The PDK used here is IHP SG13G2 with a modified .lib file: the timing, capacitance and power values were changed, while the .lef, .gds and wire RC files are unchanged. All results below are for the modified .lib, and differ from what the original PDK gives.

File: src/rtl/move_sched.sv
// move_sched: queues direction key events, bounds/wall-checks each popped move and issues at most
// one move per drawn frame. Define MOVE_STATS_EN to add saturating acked/blocked move counters.
module move_sched #(
  parameter int DEPTH = 4,
  parameter int MAP_W = 40,
  parameter int MAP_H = 30,
  parameter int AW    = 11
) (
  input  logic                   i_Clk,
  input  logic                   i_Rst,
  input  logic                   i_fClear,
  input  logic                   i_fEnable,
  input  logic                   i_fKey,
  input  logic [3:0]             i_Dir,
  input  logic [5:0]             i_PosX,
  input  logic [4:0]             i_PosY,
  output logic [AW-1:0]          o_Addr,
  output logic                   o_fRd,
  input  logic                   i_Wall,
  input  logic                   i_fFrameDone,
  output logic                   o_fMove,
  output logic [1:0]             o_Dir,
  input  logic                   i_fMoveAck,
  output logic                   o_fBlocked,
  output logic                   o_fOverflow,
  output logic [$clog2(DEPTH):0] o_Count
`ifdef MOVE_STATS_EN
  ,
  output logic [9:0]             o_MoveCnt,
  output logic [9:0]             o_BlockCnt
`endif
);

  localparam int PW = $clog2(DEPTH);
  localparam int CW = PW + 1;

  localparam logic [1:0] DIR_L = 2'd0;
  localparam logic [1:0] DIR_U = 2'd1;
  localparam logic [1:0] DIR_D = 2'd2;
  localparam logic [1:0] DIR_R = 2'd3;

  localparam logic signed [6:0] MAP_W_S = 7'(MAP_W);
  localparam logic signed [5:0] MAP_H_S = 6'(MAP_H);
  localparam logic [AW-1:0]     MAP_W_A = AW'(MAP_W);

  typedef enum logic [2:0] {
    S_IDLE,
    S_LOOKUP,
    S_CHECK,
    S_WAIT_FRAME,
    S_HOLD
  } state_t;

  state_t          state_q, state_d;
  logic [PW-1:0]   wr_ptr_q, wr_ptr_d;
  logic [PW-1:0]   rd_ptr_q, rd_ptr_d;
  logic [CW-1:0]   count_q, count_d;
  logic [1:0]      mem_q [DEPTH];
  logic [1:0]      mem_d [DEPTH];
  logic [1:0]      dir_q, dir_d;
  logic [5:0]      pos_x_q, pos_x_d;
  logic [4:0]      pos_y_q, pos_y_d;

  logic            push_req;
  logic            push;
  logic            pop;
  logic            fifo_full;
  logic            fifo_empty;

  logic signed [6:0] tgt_x;
  logic signed [5:0] tgt_y;
  logic              tgt_oob;
  logic [AW-1:0]     tgt_addr;

  function automatic logic [1:0] prio_dir(input logic [3:0] d);
    if (d[3]) return DIR_L;
    if (d[2]) return DIR_U;
    if (d[1]) return DIR_D;
    return DIR_R;
  endfunction

  // Target cell from the position latched at pop; the extra sign bit exposes underflow at edges.
  always_comb begin
    tgt_x = signed'({1'b0, pos_x_q});
    tgt_y = signed'({1'b0, pos_y_q});
    case (dir_q)
      DIR_L:   tgt_x = tgt_x - 7'sd1;
      DIR_R:   tgt_x = tgt_x + 7'sd1;
      DIR_U:   tgt_y = tgt_y - 6'sd1;
      default: tgt_y = tgt_y + 6'sd1;
    endcase
    tgt_oob  = (tgt_x < 7'sd0) || (tgt_x >= MAP_W_S) ||
               (tgt_y < 6'sd0) || (tgt_y >= MAP_H_S);
    tgt_addr = AW'(tgt_y[4:0]) * MAP_W_A + AW'(tgt_x[5:0]);
  end

  always_comb begin
    state_d     = state_q;
    wr_ptr_d    = wr_ptr_q;
    rd_ptr_d    = rd_ptr_q;
    count_d     = count_q;
    mem_d       = mem_q;
    dir_d       = dir_q;
    pos_x_d     = pos_x_q;
    pos_y_d     = pos_y_q;
    pop         = 1'b0;
    push        = 1'b0;
    o_fRd       = 1'b0;
    o_fBlocked  = 1'b0;
    o_fOverflow = 1'b0;
    o_Addr      = '0;
    push_req    = i_fKey && (i_Dir != 4'd0);
    fifo_full   = (count_q == CW'(DEPTH));
    fifo_empty  = (count_q == '0);

    if (i_fClear) begin
      state_d  = S_IDLE;
      wr_ptr_d = '0;
      rd_ptr_d = '0;
      count_d  = '0;
    end else begin
      case (state_q)
        S_IDLE: begin
          if (i_fEnable && !fifo_empty) begin
            pop     = 1'b1;
            dir_d   = mem_q[rd_ptr_q];
            pos_x_d = i_PosX;
            pos_y_d = i_PosY;
            state_d = S_LOOKUP;
          end
        end
        S_LOOKUP: begin
          if (tgt_oob) begin
            o_fBlocked = 1'b1;
            state_d    = S_IDLE;
          end else begin
            o_fRd   = 1'b1;
            o_Addr  = tgt_addr;
            state_d = S_CHECK;
          end
        end
        S_CHECK: begin
          if (i_Wall) begin
            o_fBlocked = 1'b1;
            state_d    = S_IDLE;
          end else begin
            state_d = S_WAIT_FRAME;
          end
        end
        S_WAIT_FRAME: begin
          if (i_fFrameDone) state_d = S_HOLD;
        end
        S_HOLD: begin
          if (i_fMoveAck) state_d = S_IDLE;
        end
        default: state_d = S_IDLE;
      endcase

      // A pop in the same cycle frees the slot, so a full FIFO still accepts the push.
      push        = push_req && (!fifo_full || pop);
      o_fOverflow = push_req && fifo_full && !pop;
      if (push) begin
        mem_d[wr_ptr_q] = prio_dir(i_Dir);
        wr_ptr_d        = wr_ptr_q + 1'b1;
      end
      if (pop) rd_ptr_d = rd_ptr_q + 1'b1;
      count_d = count_q + CW'(push) - CW'(pop);
    end
  end

  always_ff @(posedge i_Clk or negedge i_Rst) begin
    if (!i_Rst) begin
      state_q  <= S_IDLE;
      wr_ptr_q <= '0;
      rd_ptr_q <= '0;
      count_q  <= '0;
      dir_q    <= DIR_L;
      pos_x_q  <= '0;
      pos_y_q  <= '0;
    end else begin
      state_q  <= state_d;
      wr_ptr_q <= wr_ptr_d;
      rd_ptr_q <= rd_ptr_d;
      count_q  <= count_d;
      dir_q    <= dir_d;
      pos_x_q  <= pos_x_d;
      pos_y_q  <= pos_y_d;
    end
  end

  // Queue storage carries data only; occupancy and pointers decide what is valid.
  always_ff @(posedge i_Clk) begin
    mem_q <= mem_d;
  end

  assign o_fMove = (state_q == S_HOLD);
  assign o_Dir   = dir_q;
  assign o_Count = count_q;

`ifdef MOVE_STATS_EN
  logic [9:0] move_cnt_q, move_cnt_d;
  logic [9:0] block_cnt_q, block_cnt_d;
  logic       move_acked;

  function automatic logic [9:0] sat_inc10(input logic [9:0] v);
    return (v == 10'd1023) ? v : v + 10'd1;
  endfunction

  assign move_acked = (state_q == S_HOLD) && i_fMoveAck && !i_fClear;

  always_comb begin
    move_cnt_d  = move_cnt_q;
    block_cnt_d = block_cnt_q;
    if (i_fClear) begin
      move_cnt_d  = '0;
      block_cnt_d = '0;
    end else begin
      if (move_acked) move_cnt_d  = sat_inc10(move_cnt_q);
      if (o_fBlocked) block_cnt_d = sat_inc10(block_cnt_q);
    end
  end

  always_ff @(posedge i_Clk or negedge i_Rst) begin
    if (!i_Rst) begin
      move_cnt_q  <= '0;
      block_cnt_q <= '0;
    end else begin
      move_cnt_q  <= move_cnt_d;
      block_cnt_q <= block_cnt_d;
    end
  end

  assign o_MoveCnt  = move_cnt_q;
  assign o_BlockCnt = block_cnt_q;
`endif

endmodule

File: config.mk
export PLATFORM = ihp-sg13g2
export DESIGN_NAME = move_sched
export DESIGN_NICKNAME = d
export VERILOG_FILES = /design/src/rtl/move_sched.sv
export SDC_FILE = /design/constraint.sdc
export NUM_CORES = 1
export LEC_CHECK = 0
export BUFFER_PORTS_ARGS = -buffer_cell sg13g2_buf_4
export CAP_MARGIN = 20
export CORE_ASPECT_RATIO = 1.5
export CORE_MARGIN = 25
export CORE_UTILIZATION = 45
export DETAILED_ROUTE_END_ITERATION = 10
export LIB_FILES = /design/modified/sg13g2_stdcell_typ_1p20V_25C.lib
export PLACE_DENSITY = 0.75
export SLEW_MARGIN = 10
export SYNTH_ARGS = -nofsm -noshare
export SYNTH_HDL_FRONTEND = slang
export SYNTH_SLANG_ARGS = --single-unit
File: constraint.sdc
create_clock -name i_Clk -period 1.5 [get_ports i_Clk]
set_clock_uncertainty 0.2 [all_clocks]
set_input_delay 0.075 -clock i_Clk [delete_from_list [all_inputs] [get_ports i_Clk]]
set_output_delay 0.075 -clock i_Clk [all_outputs]
set_load 0.01 [all_outputs]
File: ihp-sg13g2_excerpts/config.mk
# Excerpt of ihp-sg13g2/config.mk
# A value set with ?= is a default, which the design's own settings replace.
export DONT_USE_CELLS += \
sg13g2_lgcp_1 \
sg13g2_sighold \
sg13g2_slgcp_1 \
sg13g2_dfrbp_2
export CORE_MARGIN ?= 17.5
export PLACE_DENSITY ?= 0.65
export MIN_ROUTING_LAYER    ?= Metal2
export MAX_ROUTING_LAYER    ?= Metal5
File: ihp-sg13g2_excerpts/tech.lef
# Excerpt of ihp-sg13g2/lef/sg13g2_tech.lef
LAYER Metal2
  TYPE ROUTING ;
  DIRECTION VERTICAL ;
  PITCH 0.48 ;
  WIDTH 0.20 ;
END Metal2
LAYER Metal3
  TYPE ROUTING ;
  DIRECTION HORIZONTAL ;
  PITCH 0.42 ;
  WIDTH 0.20 ;
END Metal3
LAYER Metal4
  TYPE ROUTING ;
  DIRECTION VERTICAL ;
  PITCH 0.48 ;
  WIDTH 0.20 ;
END Metal4
LAYER Metal5
  TYPE ROUTING ;
  DIRECTION HORIZONTAL ;
  PITCH 0.42 ;
  WIDTH 0.20 ;
END Metal5
# Excerpt of ihp-sg13g2/lef/sg13g2_stdcell.lef
SITE CoreSite
  CLASS CORE ;
  SIZE 0.48 BY 3.78 ;
END CoreSite
File: ihp-sg13g2_excerpts/setRC.tcl
# Excerpt of ihp-sg13g2/setRC.tcl
# kohm/um and pF/um, for estimates until the routed wires are extracted.
set_layer_rc -layer Metal2 -resistance 2.53519E-03 -capacitance 1.69121E-04
set_layer_rc -layer Metal3 -resistance 1.54329E-03 -capacitance 1.82832E-04
set_layer_rc -layer Metal4 -resistance 6.31424E-04 -capacitance 1.66454E-04
set_layer_rc -layer Metal5 -resistance 6.84051E-04 -capacitance 8.57431E-05
set_wire_rc -signal -resistance 2.07259E-03 -capacitance 1.73072E-04
set_wire_rc -clock -resistance 2.48603E-03 -capacitance 1.44812E-04
File: ihp-sg13g2_excerpts/modified/cells.lib
/* modified .lib (not the original values) */
/* Excerpt of the modified library that the flow read. It holds, for a selection of cell families,
   the type with the most instances after synthesis (run 1). Some cells of the worst setup path
   after synthesis (run 1) are included. Delay tables are given for some arcs of that path, cut to
   the rows and columns near its slews and loads. Where several tables fit an arc's edges, the
   slowest sets its delay; tables that set no delay on this path are left out. Further tables are
   examples, with their first few index points only. Other cells, attributes and tables are omitted.
   */
/* /design/modified/sg13g2_stdcell_typ_1p20V_25C.lib (modified) */
library (sg13g2_stdcell_typ_1p20V_25C) {
  delay_model : table_lookup;
  capacitive_load_unit (1,pf);
  leakage_power_unit : "1pW";
  time_unit : "1ns";
  voltage_unit : "1V";
  nom_voltage : 1.2;
  power_lut_template (POWER_7x7ds1) {
    variable_1 : input_transition_time;
    variable_2 : total_output_net_capacitance;
  }
  lu_table_template (TIMING_DELAY_7x7ds1) {
    variable_1 : input_net_transition;
    variable_2 : total_output_net_capacitance;
  }
  power_lut_template (passive_POWER_7x1ds1) {
    variable_1 : input_transition_time;
  }
  cell (sg13g2_a21oi_1) {
    area : 9.072;
    cell_leakage_power : 116.767;
    pin (Y) {
      direction : "output";
      function : "!((A1*A2)+B1)";
      max_capacitance : 0.3;
    }
    pin (A1) {
      direction : "input";
      capacitance : 0.00328517;
    }
    pin (A2) {
      direction : "input";
      capacitance : 0.00332394;
    }
    pin (B1) {
      direction : "input";
      capacitance : 0.00313734;
    }
  }
  cell (sg13g2_a221oi_1) {
    area : 14.5152;
    pin (Y) {
      direction : "output";
      function : "!((A1*A2)+(B1*B2)+C1)";
      max_capacitance : 0.3;
      timing () {
        related_pin : "B1";
        timing_sense : negative_unate;
        timing_type : combinational;
        when : "(A1 * !A2 * B2 * !C1)";
        cell_rise (TIMING_DELAY_7x7ds1) {
          index_1 ("0.0966, 0.174");
          index_2 ("0.001, 0.0234, 0.039");
          values ( \
            "0.112337, 0.299874, 0.426974", \
            "0.130259, 0.323764, 0.451183" \
          );
        }
      }
    }
    pin (A1) {
      direction : "input";
      capacitance : 0.00323354;
    }
    pin (A2) {
      direction : "input";
      capacitance : 0.00327269;
    }
    pin (B1) {
      direction : "input";
      capacitance : 0.00318774;
    }
    pin (B2) {
      direction : "input";
      capacitance : 0.00329244;
    }
    pin (C1) {
      direction : "input";
      capacitance : 0.00311293;
    }
  }
  cell (sg13g2_and2_1) {
    area : 9.072;
    cell_leakage_power : 138.986;
    pin (X) {
      direction : "output";
      function : "(A*B)";
      max_capacitance : 0.3;
      timing () {
        related_pin : "A";
        timing_sense : positive_unate;
        timing_type : combinational;
        cell_rise (TIMING_DELAY_7x7ds1) {
          index_1 ("0.0186, 0.0966");
          index_2 ("0.001, 0.0234, 0.039");
          values ( \
            "0.0437563, 0.0891541, 0.117998", \
            "0.0650016, 0.111042, 0.139836" \
          );
        }
      }
    }
    pin (A) {
      direction : "input";
      capacitance : 0.00292394;
    }
    pin (B) {
      direction : "input";
      capacitance : 0.00291654;
    }
  }
  cell (sg13g2_buf_1) {
    area : 7.2576;
    cell_leakage_power : 113.627;
    pin (X) {
      direction : "output";
      function : "A";
      max_capacitance : 0.3;
    }
    pin (A) {
      direction : "input";
      capacitance : 0.00190125;
    }
  }
  cell (sg13g2_buf_8) {
    area : 23.5872;
    pin (X) {
      direction : "output";
      function : "A";
      max_capacitance : 2.4;
      timing () {
        related_pin : "A";
        timing_sense : positive_unate;
        timing_type : combinational;
        cell_rise (TIMING_DELAY_7x7ds1) {
          index_1 ("0.0186, 0.0966");
          index_2 ("0.001, 0.1872, 0.312");
          values ( \
            "0.0402267, 0.0926719, 0.124256", \
            "0.0674485, 0.12074, 0.152217" \
          );
        }
      }
    }
    pin (A) {
      direction : "input";
      capacitance : 0.00719526;
    }
  }
  cell (sg13g2_dfrbpq_1) {
    area : 48.9888;
    cell_leakage_power : 633.04;
    pin (Q) {
      direction : "output";
      function : "IQ";
      max_capacitance : 0.3;
      timing () {
        related_pin : "CLK";
        timing_sense : non_unate;
        timing_type : rising_edge;
        cell_rise (TIMING_DELAY_7x7ds1) {
          index_1 ("0.0186, 0.0966");
          index_2 ("0.001, 0.0234, 0.039");
          values ( \
            "0.0937872, 0.132934, 0.158923", \
            "0.11633, 0.155821, 0.18188" \
          );
        }
      }
    }
    pin (CLK) {
      direction : "input";
      capacitance : 0.00282507;
      internal_power () {
        rise_power (passive_POWER_7x1ds1) {
          index_1 ("0.0186, 0.0966, 0.174");
          values ( \
            "0.0106049, 0.0102341, 0.0102594" \
          );
        }
      }
    }
    pin (D) {
      direction : "input";
      capacitance : 0.00144801;
    }
    pin (RESET_B) {
      direction : "input";
      capacitance : 0.00518839;
    }
    ff (IQ,IQN) {
      clear : "RESET_B'";
      clocked_on : "CLK";
      next_state : "D";
    }
  }
  cell (sg13g2_inv_1) {
    area : 5.4432;
    cell_leakage_power : 65.5233;
    pin (Y) {
      direction : "output";
      function : "!(A)";
      max_capacitance : 0.3;
      timing () {
        related_pin : "A";
        timing_sense : negative_unate;
        timing_type : combinational;
        cell_rise (TIMING_DELAY_7x7ds1) {
          index_1 ("0.0186, 0.0966, 0.174");
          index_2 ("0.001, 0.0234, 0.039");
          values ( \
            "0.0183026, 0.0755582, 0.114042", \
            "0.0354517, 0.113367, 0.153384", \
            "0.0440188, 0.143317, 0.188001" \
          );
        }
      }
    }
    pin (A) {
      direction : "input";
      capacitance : 0.0026954;
    }
  }
  cell (sg13g2_mux2_1) {
    area : 18.144;
    cell_leakage_power : 431.093;
    pin (X) {
      direction : "output";
      function : "(!S*A0)+(S*A1)";
      max_capacitance : 0.3;
      timing () {
        related_pin : "S";
        timing_sense : negative_unate;
        timing_type : combinational;
        when : "(A0 * !A1)";
        cell_rise (TIMING_DELAY_7x7ds1) {
          index_1 ("0.0186, 0.0966");
          index_2 ("0.001, 0.0234, 0.039");
          values ( \
            "0.0832046, 0.133059, 0.164511", \
            "0.107181, 0.15711, 0.188572" \
          );
        }
      }
      internal_power () {
        related_pin : "S";
        rise_power (POWER_7x7ds1) {
          index_1 ("0.0186, 0.0966, 0.174");
          index_2 ("0.001, 0.0234, 0.039");
          values ( \
            "0.0087137, 0.00907908, 0.00910548", \
            "0.00862601, 0.00897286, 0.00902892", \
            "0.00859606, 0.00887494, 0.00893408" \
          );
        }
      }
    }
    pin (A0) {
      direction : "input";
      capacitance : 0.00236347;
    }
    pin (A1) {
      direction : "input";
      capacitance : 0.00245192;
    }
    pin (S) {
      direction : "input";
      capacitance : 0.00429276;
    }
  }
  cell (sg13g2_nand2_1) {
    area : 7.2576;
    cell_leakage_power : 69.8712;
    pin (Y) {
      direction : "output";
      function : "!(A*B)";
      max_capacitance : 0.3;
      timing () {
        related_pin : "A";
        timing_sense : negative_unate;
        timing_type : combinational;
        cell_rise (TIMING_DELAY_7x7ds1) {
          index_1 ("0.0186, 0.0966");
          index_2 ("0.001, 0.0234, 0.039");
          values ( \
            "0.0211277, 0.0807801, 0.120989", \
            "0.0406462, 0.120447, 0.162091" \
          );
        }
      }
    }
    pin (A) {
      direction : "input";
      capacitance : 0.00245304;
    }
    pin (B) {
      direction : "input";
      capacitance : 0.0025314;
    }
  }
  cell (sg13g2_nor2_1) {
    area : 7.2576;
    cell_leakage_power : 101.167;
    pin (Y) {
      direction : "output";
      function : "!(A+B)";
      max_capacitance : 0.3;
      timing () {
        related_pin : "A";
        timing_sense : negative_unate;
        timing_type : combinational;
        cell_rise (TIMING_DELAY_7x7ds1) {
          index_1 ("0.0186, 0.0966");
          index_2 ("0.001, 0.0234, 0.039");
          values ( \
            "0.0230713, 0.0951044, 0.144483", \
            "0.0360858, 0.112222, 0.161767" \
          );
        }
      }
      internal_power () {
        related_pin : "B";
        rise_power (POWER_7x7ds1) {
          index_1 ("0.0186, 0.0966");
          index_2 ("0.001, 0.0234, 0.039");
          values ( \
            "0.00210409, 0.00249764, 0.0025", \
            "0.00202551, 0.00225905, 0.0022925" \
          );
        }
      }
    }
    pin (A) {
      direction : "input";
      capacitance : 0.00331434;
    }
    pin (B) {
      direction : "input";
      capacitance : 0.00318178;
    }
  }
  cell (sg13g2_o21ai_1) {
    area : 9.072;
    cell_leakage_power : 184.894;
    pin (Y) {
      direction : "output";
      function : "!((A1+A2)*B1)";
      max_capacitance : 0.3;
      timing () {
        related_pin : "B1";
        timing_sense : negative_unate;
        timing_type : combinational;
        when : "(!A1 * A2)";
        cell_fall (TIMING_DELAY_7x7ds1) {
          index_1 ("0.0966, 0.174");
          index_2 ("0.001, 0.0234, 0.039");
          values ( \
            "0.0297648, 0.0956449, 0.133479", \
            "0.0361668, 0.115222, 0.155622" \
          );
        }
      }
    }
    pin (A1) {
      direction : "input";
      capacitance : 0.00293325;
    }
    pin (A2) {
      direction : "input";
      capacitance : 0.00290632;
    }
    pin (B1) {
      direction : "input";
      capacitance : 0.00279238;
    }
  }
  cell (sg13g2_or2_1) {
    area : 9.072;
    cell_leakage_power : 112.597;
    pin (X) {
      direction : "output";
      function : "(A+B)";
      max_capacitance : 0.3;
    }
    pin (A) {
      direction : "input";
      capacitance : 0.0025675;
    }
    pin (B) {
      direction : "input";
      capacitance : 0.002389;
    }
  }
  cell (sg13g2_or3_1) {
    area : 12.7008;
    pin (X) {
      direction : "output";
      function : "(A+B+C)";
      max_capacitance : 0.3;
      timing () {
        related_pin : "A";
        timing_sense : positive_unate;
        timing_type : combinational;
        cell_fall (TIMING_DELAY_7x7ds1) {
          index_1 ("0.0186, 0.0966");
          index_2 ("0.001, 0.0234");
          values ( \
            "0.0877569, 0.13722", \
            "0.105582, 0.155148" \
          );
        }
      }
    }
    pin (A) {
      direction : "input";
      capacitance : 0.002698;
    }
    pin (B) {
      direction : "input";
      capacitance : 0.00262874;
    }
    pin (C) {
      direction : "input";
      capacitance : 0.0024992;
    }
  }
  cell (sg13g2_tiehi) {
    area : 7.2576;
    cell_leakage_power : 96.3897;
    pin (L_HI) {
      direction : "output";
      function : "1";
    }
  }
  cell (sg13g2_xnor2_1) {
    area : 14.5152;
    cell_leakage_power : 249.302;
    pin (Y) {
      direction : "output";
      function : "!(A^B)";
      max_capacitance : 0.3;
      timing () {
        related_pin : "B";
        timing_sense : non_unate;
        timing_type : combinational;
        cell_fall (TIMING_DELAY_7x7ds1) {
          index_1 ("0.0966, 0.174");
          index_2 ("0.001, 0.0234");
          values ( \
            "0.0702318, 0.18051", \
            "0.0866558, 0.212869" \
          );
        }
      }
    }
    pin (A) {
      direction : "input";
      capacitance : 0.00528448;
    }
    pin (B) {
      direction : "input";
      capacitance : 0.00478301;
    }
  }
}
The following results are with the modified .lib, not the original.
* Word-level counts from Yosys, hierarchy flattened *
Index checks and enable logic that the tools add are counted.

storage, ports and cells
  flip-flop bits (word level) = 31
  input port bits = 23
  output and inout port bits = 20
  word-level logic and storage cells = 118

cells by class
  add/subtract/negate cells = 9
  multipliers = 1
  order comparisons = 7
  equal/unequal tests = 10
  muxes and demuxes = 54
  bitwise logic cells = 3
  reductions and logical operators = 23

operator list
  cell                                                  number
  2-to-1 mux 2 bit                                      17
  2-to-1 mux 11 bit                                     3
  2-to-1 mux 1 bit                                      22
  2-to-1 mux 3 bit                                      5
  one-hot mux 3 bit (5 select lines)                    1
  one-hot mux 7 bit (2 select lines)                    1
  one-hot mux 6 bit (2 select lines)                    1
  adder 11 x 6 -> 11 bit                                1
  bitwise mux 8 bit                                     1
  multiplier 5 x 3 -> 8 bit (second input constant)     1
  adder 6 x 1 -> 7 bit (second input constant)          1
  >= comparator 7 bit (second input constant)           1
  < comparator 7 x 1 -> 1 bit (second input constant)   1
  subtractor 6 x 1 -> 7 bit (second input constant)     1
  adder 5 x 1 -> 6 bit (second input constant)          1
  equality test 3 x 2 -> 1 bit (second input constant)  2
  equality test 3 bit (second input constant)           2
  >= comparator 3 bit (second input constant)           2
  >= comparator 6 bit (second input constant)           1
  logical AND 1 bit                                     6
  logical NOT 3 bit                                     2
  < comparator 6 x 1 -> 1 bit (second input constant)   1
  != test 3 bit (second input constant)                 2
  NOT 2 -> 3 bit                                        2
  other kinds (21)                                      29

* Logic depth before layout (Yosys ltp) *
Gate-level depths: netlist (run 1).

  depth in word-level cells = 23
  gate-level depth with buffers = 12

* Worst setup path after synthesis (run 1) *
OpenSTA, ideal clock, no wires.

  path kind = reg2out
  start point = reg dir_q[1] (netlist: o_Dir[1])
  end point = out o_Addr[9]
  arrival time = 1051 ps
  data required time = 1225 ps
  setup slack = 174 ps
  stages on the path, launching flop included = 10
  path buffers = 1
  cells stage by stage = dfrbpq_1 > buf_8 > xor2_1 > xnor2_1 > a221oi_1 > o21ai_1 > a22oi_1 > o21ai_1 > or3_1 > mux2_1

on the way
  longest elaborated chain between the ends = 9

ends and longest elaborated chain
  item                                                            line  RTL
  start, declared                                                 60    logic [1:0] dir_q, dir_d;
  start signal, assigned                                          185   dir_q <= dir_d;
  branches (longest 6 deep; another with adder 11 x 6 -> 11 bit)  --
  2-to-1 mux 11 bit *                                             133   if (tgt_oob) begin
  2-to-1 mux 11 bit *                                             122   case (state_q)
  2-to-1 mux 11 bit *                                             116   if (i_fClear) begin
  end, declared                                                   17    output logic [AW-1:0] o_Addr,

Mark *: on every way between the ends.

* Final worst setup path (run 1) *
  start point = reg dir_q[1] (netlist: o_Dir[1])
  end point = out o_Addr[8]

Same word-level chain as after synthesis.

* Cells and area after synthesis (run 1), for the excerpt's cell types *
cells by type
  cell type         number  total area (um^2)
  nor2_1            44      319.3
  dfrbpq_1          31      1518.7
  o21ai_1           28      254.0
  nand2_1           28      203.2
  mux2_1            20      362.9
  xnor2_1           20      290.3
  a21oi_1           17      154.2
  buf_1             14      101.6
  inv_1             14      76.2
  a221oi_1          10      145.2
  and2_1            9       81.6
  or2_1             9       81.6
  buf_8             2       47.2
  or3_1             2       25.4
  tiehi             1       7.3
  other types (16)  92      1039.3
  all cells         341     4708.1

* Cell delays on the worst setup path before layout (run 1) *
OpenSTA, ideal clock, no wires.

start of the path
  path kind = reg2out
  launch clock arrival = 0.0000 ns

arc by arc
  cell type  arc     transitions  input transition (ns)  load (pF)  cell delay (ns)  arrival at the output (ns)
  dfrbpq_1   CLK->Q  rise->rise   0.0000                 0.0173     0.1169           0.1169
  buf_8      A->X    rise->rise   0.0479                 0.0259     0.0575           0.1744
  xor2_1     B->X    rise->rise   0.0199                 0.0130     0.1498           0.3242
  xnor2_1    B->Y    rise->fall   0.1395                 0.0170     0.1644           0.4886
  a221oi_1   B1->Y   fall->rise   0.1260                 0.0029     0.1350           0.6236
  o21ai_1    B1->Y   rise->fall   0.0984                 0.0033     0.0368           0.6603
  a22oi_1    A2->Y   fall->rise   0.0316                 0.0084     0.1010           0.7613
  o21ai_1    A2->Y   rise->fall   0.1018                 0.0134     0.0711           0.8324
  or3_1      A->X    fall->fall   0.0561                 0.0076     0.1108           0.9433
  mux2_1     S->X    fall->rise   0.0317                 0.0100     0.1073           1.0505

end of the path
  arrival time = 1.0505 ns
  data required time = 1.2250 ns
  setup slack = 0.1745 ns

The following results are with the modified .lib, not the original.
==> metrics, run 1 <==
status complete, but fails checks; failing checks setup timing; Cell variety after synth 31; Placed Cells 404; Root Driver buf_4; clock buffer depth 2; Worst setup SP type flop; CTS tree built; Avg WL per Cell 24.3 µm; # fillers 538; vias in the first global route 2,642; Core Footprint 10,000 µm²; diode count 0; total of max-cap violations 0; post-route cell area 6290 µm²; syn avg cell area 13.8 µm²; Post-DP Area 5420 µm²; worst slack, placed 0.0909 ns; DRC 0; Worst Hold Class reg -> reg; max-slew violation count 0; die footprint 23,400 µm²; Max-Slew Margin vs Limit 91.8%; first-iteration detailed-routing DRC count 214; worst vdd ir 0.00826 V; top_reg_cell synth dfrbpq_1; GRT Overall Usage 6.44%; WL final 11,100 µm; ANT nets after route 0; leading area contributor after synthesis dfrbpq_1; Yosys warning count 1; Port-buffer cells 42; Crit Path Class reg -> out; Critical Path End Type output pin; Hold Vio Cnt, Final 0; Post-Syn Area 4710 µm²; drt via density 6.27; static leakage 415 nW; flops & latches, synth 31; clk sink count 31; share of cells above drive strength 1 19.7%; die height 175 µm; critical path required time 1.22 ns; CP top delay family simple AND/OR/NAND/NOR gates; initial antenna violation count 0; FP Rows 32; Tightest Pin Transition 0.205 ns; Final min period 1.53 ns; DP Wirelength 8470 µm; Worst Setup Slack, final -0.0297 ns; RD Place Congestion 0.523; Mapped Cells 341; CP peak stage delay 0.19 ns; first-pass GRT wire length 17,200 µm; RSZ-0062 raised after global routing yes; CP max-delay cell nand3_1; count of non-filler cells in the finished layout 456; Buffers & Inverters on Critical Path 2; H-tree depth 3; Tcrit/Tclk final 102%; Pwr per Cell Area 872 nW/µm²; Die X 134 µm; Initial Util 46.9%; Metal4 WL 686 µm; final hold slack 0.000839 ns; crit-path cells nor2_1 -> nand3_1 -> nand2_1 -> xnor2_1 -> xnor2_1 -> buf_2 -> and2_1 -> mux2_1 -> buf_8; crit-path most repeated cell xnor2_1; setup tns final -0.0706 ns; most common cell in the netlist nor2_1; gr ovfl total 0; CTS Buf Count 9; IO Pins 43; ranking of synthesized cells by area dfrbpq_1, mux2_1, nor2_1; 1st-pass router iterations 4; sequential area share after synthesis 32.3%; wl on Metal2 6390 µm; largest net degree at the start of global routing 9; fin nets 480; Arr. time, crit path 1.25 ns; worst-skew pair later-pin latency 0.14 ns; number of tapcells 0; Fmax achieved 0.654 GHz; highest routed metal layer Metal4; Metal3 Routed Length 3990 µm; max-fanout violation count 0; top-area cell type share of the netlist area 32.3%; CP Max Fanout 8; top cells by count, synth nor2_1, dfrbpq_1, nand2_1, o21ai_1; final setup fails 3; Area Overhead vs Synth 33.6%; clock transition at the registers of the reported paths 0.03 ns; Via Count 2,859
cell usage in the layout (no fill, tap or decap), types with 10 or more instances in the layout:
| cell type | count |
|---|---|
| a21oi_1 | 14 |
| a221oi_1 | 10 |
| buf_1 | 35 |
| buf_2 | 12 |
| buf_4 | 53 |
| dfrbpq_1 | 27 |
| dlygate4sd3_1 | 25 |
| inv_1 | 10 |
| mux2_1 | 20 |
| nand2_1 | 27 |
| nand3_1 | 12 |
| nor2_1 | 42 |
| nor2b_1 | 10 |
| nor3_1 | 10 |
| o21ai_1 | 28 |
| xnor2_1 | 20 |
per-stage QoR:
stage	utilization (%)	total power, mW
floorplan	-	3.61
global placement	53.9	4.29
detailed placement	53.9	4.33
CTS	60.7	5.18
global route	62.6	5.85
finish	62.6	5.48
power by group:
part,switching (mW),internal (mW)
Sequential,0.264,1.48
Clock,0.189,0.319
Combinational,1.57,1.67
Total,2.02,3.46
state kept, by name, summed over array words and instances, names as in the netlist:
| register | flops |
|---|---|
| pos_x_q | 6 |
| o_Count | 3 |
| state_q | 3 |
| rd_ptr_q | 2 |
| o_Dir | 2 |
| mem_q | 8 |
| pos_y_q | 5 |
| wr_ptr_q | 2 |
worst paths after layout:
check,startpoint,to,slack (ns),depth (start not counted)
worst min-delay path,mem_q[5],mem_q[5],0.0008,1
min in group asynchronous,i_Rst,pos_x_q[2],0.13,2
max in group asynchronous,i_Rst,pos_y_q[1],0.63,4
worst max register to register,o_Count[0],pos_x_q[4],0.12,8
worst min register to register,mem_q[5],mem_q[5],0.0008,1
worst max-delay path,o_Dir[1],o_Addr[8],-0.03,9
what timing repair did:
action	4_1_cts	5_1_grt
gates resized for setup	22	27
setup buffers	9	9
pin swaps	13	26
endpoints found under the hold margin	37	0
hold buffers	25	0
setup endpoints to repair	8	12
logic make-up (layout without fill, tap and decap cells):
| group | count (synthesis) | in the layout | share of synthesized area, % |
|---|---|---|---|
| AOI/OAI and AO/OA | 67 | 67 | 14.7 |
| xor gates and xnor gates | 28 | 28 | 8.63 |
| buffers and inverters | 38 | 146 | 6.55 |
| DFF | 31 | 31 | 32.3 |
| muxes | 22 | 22 | 9.33 |
| other | 1 | 8 | 0.154 |
| and+or+nand+nor | 154 | 154 | 28.4 |
metal layers:
layer / global-route usage [%] / up-vias
Metal2: 18.9 / 1297
Metal4: 0.195 / 0
Metal1: - / 1438
Metal3: 7.94 / 124
Metal5: 0 / -
area by class of cell:
cell class                 count  area, µm²  share of cell area, %
clock buffer                  10        145                   2.31
inverter                      14       87.1                   1.38
multi-input combinational    271       2910                   46.3
sequential                    31       1530                   24.3
tie                            8       58.1                  0.923
timing repair buffer         122       1560                   24.8
(Power assumes the default switching activity.)
==> inputs of run 2 (changes only) <==
Settings changed: CORE_ASPECT_RATIO 1.5 to 1.1, CORE_UTILIZATION 45 to 30, PLACE_DENSITY 0.75 to 0.57.
The following results are with the modified .lib, not the original.
==> run 2 against run 1 <==
The run ends with hold timing, setup timing unresolved. Die area grew 31%. Via count shrank 2.4%. Total power shrank 0.98%. Non-clock buffer count grew 17. Flip-flop and latch count is the same. Sequential share of layout area shrank 0.28 points. Clock-buffer cell count is the same. Clock power grew 2%. Worst setup slack gained 0.0066 ns. Critical path depth grew 3. Sequential power shrank 3%. Global-route usage shrank 1.7 points. Critical endpoint is now o_Addr[9]. Largest cell class unchanged. Highest routed layer unchanged.
==> metrics, run 2 (synthesis results as in run 1) <==
initial antenna violation count 0 (unchanged); clk sink count 31 (unchanged); Placed Cells 413 (+2.2%); DP Wirelength 8530 µm (+0.64%); Via Count 2,790 (-2.4%); Max-Slew Margin vs Limit 93.3% (+1.4 points); Initial Util 30.9% (-16 points); Final min period 1.52 ns (-0.00665 ns); max-slew violation count 0 (unchanged); Die X 169 µm (+27%); fin nets 497 (+3.5%); largest net degree at the start of global routing 9 (unchanged); first-iteration detailed-routing DRC count 138 (-36%); RR Startpoint o_Count[0]; Hold Vio Cnt, Final 5 (+5); 1st-pass router iterations 4 (unchanged); Register Area 1520 µm² (-0.12%); Hold Crit Start mem_q[4]; Tot Pwr 5.43 mW (-0.98%); failing checks hold timing, setup timing; drt via density 5.90 (-5.9%); die footprint 30,700 µm² (+31%); die height 181 µm (+3.5%); Tightest Pin Transition 0.169 ns (-0.0360 ns); final hold slack -0.00301 ns (-0.00385 ns); Root Driver buf_4; count of non-filler cells in the finished layout 473 (+3.7%); CP max-delay cell dfrbpq_2; Port-buffer cells 42 (unchanged); CP top delay family compound AO/OA/AOI/OAI gates; ANT nets after route 0 (unchanged); # fillers 972 (+81%); RSZ-0062 raised after global routing yes; diode count 0 (unchanged); share of cells above drive strength 1 18.4% (-1.3 points); Crit Path Class reg -> out; Tcrit/Tclk final 102% (-0.44 points); CTS tree built; crit path from o_Dir[1]; Biggest register mem_q; Core Footprint 15,200 µm² (+52%); Arr. time, crit path 1.25 ns (about the same); gr ovfl total 0 (unchanged); Critical Path End Type output pin; multi-input logic area 2910 µm² (about the same); IO Pins 43 (unchanged); crit-path cells buf_8 -> buf_8 -> and2_1 -> a21o_1 -> a22oi_1 -> xnor2_1 -> buf_2 -> nor2_1 -> o21ai_1 -> or3_1 -> mux2_1 -> buf_4; first-pass GRT wire length 17,300 µm (+0.55%); Worst setup SP type flop; number of tapcells 0 (unchanged); Final Util 41.7% (-21 points); CTS Buf Count 9 (unchanged); Area Overhead vs Synth 35.0%; max-fanout violation count 0 (unchanged); status complete, but fails checks; clock buffer depth 2 (unchanged); biggest regs mem_q x8, pos_x_q x6, pos_y_q x5; crit-path most repeated cell buf_8; static leakage 935 nW (+130%); FP Rows 34 (+6.3%); final setup fails 1 (-2); worst vdd ir 0.0112 V (+36%); vias in the first global route 2,824 (+6.9%); GRT Overall Usage 4.79% (-1.7 points); leading cell type in the layout, fill and taps excluded buf_1; WL final 10,900 µm (-1.0%); DRC 0 (unchanged); Buffers & Inverters on Critical Path 4 (+2); H-tree depth 3 (unchanged); total of max-cap violations 0 (unchanged); worst-skew pair later-pin latency 0.15 ns (about the same); wl on Metal2 5960 µm (-6.7%); CP peak stage delay 0.13 ns (-0.06 ns); CP Max Fanout 7 (-1); clock transition at the registers of the reported paths 0.03 ns (about the same); Metal3 Routed Length 4620 µm (+16%); RD Place Congestion 0.509 (-2.6%); Metal4 WL 365 µm (-47%); commonest non-fill, non-tap cells in the layout buf_1, buf_4, nor2_1; number of flip-flops in the largest register 8 (unchanged); Worst Setup Slack, final -0.0231 ns (+0.00665 ns); critical path required time 1.22 ns (about the same); Pwr per Cell Area 855 nW/µm² (-2.0%); Worst Hold Class reg -> reg; Avg WL per Cell 23.1 µm (-4.6%); Fmax achieved 0.657 GHz (+0.44%)
run 2: changes by cell type in the layout (fill, tap and decap cells not counted), moves of 2 or more:
| cell | before | now |
|---|---|---|
| nor2b_1 | 10 | 8 |
| buf_1 | 35 | 54 |
| buf_8 | 7 | 4 |
| nor2_1 | 42 | 44 |
| inv_1 | 10 | 12 |
| nor2_2 | 2 | 0 |
| nor2b_2 | 0 | 2 |
run 2: path summary, 6_finish.rpt:
path / endpoint / slack, ns / cells after the start
setup / recovery: o_Addr[9] / -0.02 / 12
hold / removal: mem_q[4] / -0.003 / 1
min in group asynchronous: state_q[2] / 0.12 / 2
max in group asynchronous: o_Count[0] / 0.81 / 3
hold reg to reg: mem_q[4] / -0.003 / 1
setup reg to reg: mem_q[1] / 0.33 / 8
run 2: layout make-up:
type | instances | area share [%]
tie cells | 8 | 0.914
multi-input cells | 271 | 45.8
clock buffers | 10 | 2.28
inverters | 14 | 1.26
repair buffers | 139 | 25.8
flip-flops and latches | 31 | 24.0
run 2: worst register-to-register path, stage by stage, from the launching register on:
cell	delay (ns)
dfrbpq_1	0.15
nor2_1	0.04
nand2b_1	0.03
nand3_1	0.14
nor2_1	0.15
o21ai_1	0.11
nor2_1	0.05
nand3_1	0.12
mux2_1	0.11
run 2: power by group:
| group | total, mW | switching [mW] | internal (mW) |
|---|---|---|---|
| clock | 0.517 | 0.197 | 0.319 |
| sequential | 1.68 | 0.207 | 1.47 |
| combinational | 3.23 | 1.57 | 1.66 |
| total | 5.43 | 1.98 | 3.45 |
run 2: stage by stage:
stage,cell area [µm²],TNS [ns],setup slack [ns]
3_5_place_dp,5480,0,0.0490
2_1_floorplan,4760,0,0.174
3_3_place_gp,5480,0,0.0715
5_1_grt,6350,-0.529,-0.127
4_1_cts,6140,0,0.00172
6_report,6350,-0.0231,-0.0231
run 2: metal layers:
metal / part of all wire [%] / vias up / GRT usage, %
Metal3: 42 / 66 / 7.17
Metal1: - / 1471 / -
Metal5: 0 / - / 0
Metal2: 54 / 1253 / 12.4
Metal4: 3.3 / 0 / 0.144
run 2: timing repair:
action,CTS,global route
hold buffers,25,0
setup endpoints to repair,6,11
gates resized for setup,8,27
pin swaps,11,18
setup buffers,10,15
gates cloned,0,0
hold endpoints to repair,41,0
==> inputs of run 3 (changes only) <==
Settings changed: ABC_AREA set to 1, CAP_MARGIN 20 to 30.
The following results are with the modified .lib, not the original.
==> run 3 against run 2 <==
The flow finishes with violations (hold timing). Synthesized cell count rose by 9.1%. Fmax rose by 5.3%. First-iteration DRC count fell by 25%. Wire length fell by 14%. Worst setup slack improved by 0.077 ns. Core utilization rose by 0.38 points.
==> metrics, run 3 <==
total of max-cap violations 0 (unchanged); Cell variety after synth 26 (-16%); diode count 0 (unchanged); number of tapcells 0 (unchanged); initial antenna violation count 0 (unchanged); Avg WL per Cell 19.2 µm (-17%); clock transition at the registers of the reported paths 0.02 ns (about the same); GRT Overall Usage 4.54% (-0.25 points); sequential area share after synthesis 34.5% (+2.2 points); Crit Path Class reg -> out; syn avg cell area 11.8 µm² (-14%); Arr. time, crit path 1.17 ns (-0.08 ns); die footprint 29,300 µm² (-4.6%); Metal3 Routed Length 3960 µm (-14%); Post-DP Area 5120 µm² (-6.6%); first-pass GRT wire length 15,100 µm (-13%); top cells by count, synth nor2_1, inv_1, o21ai_1; Worst setup SP type flop; Metal4 WL 141 µm (-61%); largest net degree at the start of global routing 9 (unchanged); leading area contributor after synthesis dfrbpq_1; drt via density 5.27 (-11%); FP Rows 33 (-2.9%); GRT busiest layer Metal2; max-slew violation count 0 (unchanged); biggest regs mem_q x8, pos_x_q x6, pos_y_q x5; Via Count 2,572 (-7.8%); gr ovfl total 0 (unchanged); 1st-pass router iterations 6 (+2); top_reg_cell synth dfrbpq_1; Hold Vio Cnt, Final 4 (-1); CTS tree built; H-tree depth 3 (unchanged); RD Place Congestion 0.500 (-1.8%); Mapped Cells 372 (+9.1%); Critical Path End Type output pin; Max-Slew Margin vs Limit 92.9% (-0.40 points); Tightest Pin Transition 0.179 ns (+0.0101 ns); Metal2 Usage GRT 11.8% (-0.59 points); Fmax achieved 0.692 GHz (+5.3%); Final min period 1.45 ns (-0.0773 ns); DRC 0 (unchanged); Initial Util 30.8% (-0.12 points); status complete, but fails checks; Metal3 Resource Use GR 6.84% (-0.32 points); worst-skew pair later-pin latency 0.15 ns (about the same); first-iteration detailed-routing DRC count 103 (-25%); Yosys warning count 1 (unchanged); leading cell type in the layout, fill and taps excluded nor2_1; Die X 166 µm (-2.3%); WL final 9380 µm (-14%); share of cells above drive strength 1 23.0% (+4.6 points); clock buffer depth 2 (unchanged); commonest non-fill, non-tap cells in the layout nor2_1, buf_4, inv_1; wl on Metal2 5280 µm (-11%); Core Footprint 14,300 µm² (-6.1%); Port-buffer cells 42 (unchanged); final setup fails 0 (-1); Area Overhead vs Synth 36.7%; top-area cell type share of the netlist area 34.5% (+2.2 points); # fillers 937 (-3.6%); RSZ-0062 raised after global routing yes; Worst Hold Class reg -> reg; die height 177 µm (-2.4%); ANT nets after route 0 (unchanged); ranking of synthesized cells by area dfrbpq_1, nor2_1, o21ai_1; worst r2r path cells 15 (+7); post-route cell area 6020 µm² (-5.2%); critical path required time 1.22 ns (about the same); worst hold stages 2 (+1); Metal4 Track Usage GR 0% (-0.14 points); most common cell in the netlist nor2_1; max-fanout violation count 0 (unchanged); CTS Buf Count 9 (unchanged); Post-Syn Area 4410 µm² (-6.4%); final hold slack -0.00220 ns (+0.000816 ns); IO Pins 43 (unchanged); failing checks hold timing; vias in the first global route 2,550 (-9.7%); Tcrit/Tclk final 96.4% (-5.2 points); fin nets 512 (+3.0%); DP Wirelength 7620 µm (-11%); CP Max Fanout 6 (-1); flops & latches, synth 31 (unchanged); Root Driver buf_4; Biggest register mem_q; clk sink count 31 (unchanged); number of flip-flops in the largest register 8 (unchanged)
run 3: routing by layer:
layer   up-vias  part of all wire, %
Metal1     1449                    -
Metal2     1090                   56
Metal3       33                   42
Metal4        0                  1.5
Metal5        -                    0
run 3: final cells by class:
cell class / count / area [µm²] / area share (%)
multi-input cells: 275 / 2550 / 42.4
flip-flops and latches: 31 / 1520 / 25.3
repair buffers: 104 / 1360 / 22.6
inverters: 60 / 381 / 6.33
clock buffers: 10 / 145 / 2.41
tie cells: 8 / 58.1 / 0.964
run 3: path summary, 6_finish.rpt:
path	from	slack, ns	to
worst max-delay path	o_Dir[0]	0.05	o_Addr[9]
worst min-delay path	mem_q[6]	-0.002	mem_q[6]
worst max register to register	o_Dir[0]	0.30	state_q[1]
worst min register to register	mem_q[6]	-0.002	mem_q[6]
max in group asynchronous	i_Rst	0.70	pos_y_q[4]
min in group asynchronous	i_Rst	0.11	o_Count[2]
run 3: per-stage QoR:
step                worst slack (ns)  std cells  util (%)  TNS [ns]
finish                        0.0542        488      42.1         0
global route                 -0.0784        488      42.1    -0.389
CTS                         0.000618        480      40.8         0
detailed placement             0.102        431      35.8         0
global placement               0.109        431      35.8         0
floorplan                      0.315        379         -         0
run 3: logic make-up after synthesis:
kind of cell           synth area share, %
AO/OA/AOI/OAI                         12.9
XOR/XNOR                              1.98
buffers and inverters                 9.80
flip-flops                            34.5
multiplexers                         0.824
other                                0.165
AND/OR/NAND/NOR                       39.8
run 3: worst max-delay path, stage by stage (launching register included):
cell and delay [ns]:
dfrbpq_2 0.12, inv_4 0.02, nor2_2 0.08, nor2_1 0.06, nor2_1 0.06, nor2b_1 0.07
nor2_1 0.03, nor2_2 0.03, nor2_2 0.03, nor2_2 0.03, inv_2 0.03, o21ai_1 0.07
inv_2 0.04, o21ai_1 0.03, nand2_1 0.08, nor3_2 0.08, nor2b_1 0.02, nor3_1 0.06
buf_4 0.07
run 3: repair_timing:
action                                 4_1_cts  5_1_grt
setup buffers                                8        8
hold buffers                                31        0
endpoints found under the hold margin       44        0
resized for setup                            2       24
pin swaps                                    6        9
cloned                                       0        0
setup endpoints to repair                    7       17
Power of run 3 is left out: the tool's default activity adds up to more than one toggle a clock period on the data nets, which glitch-free logic cannot reach.
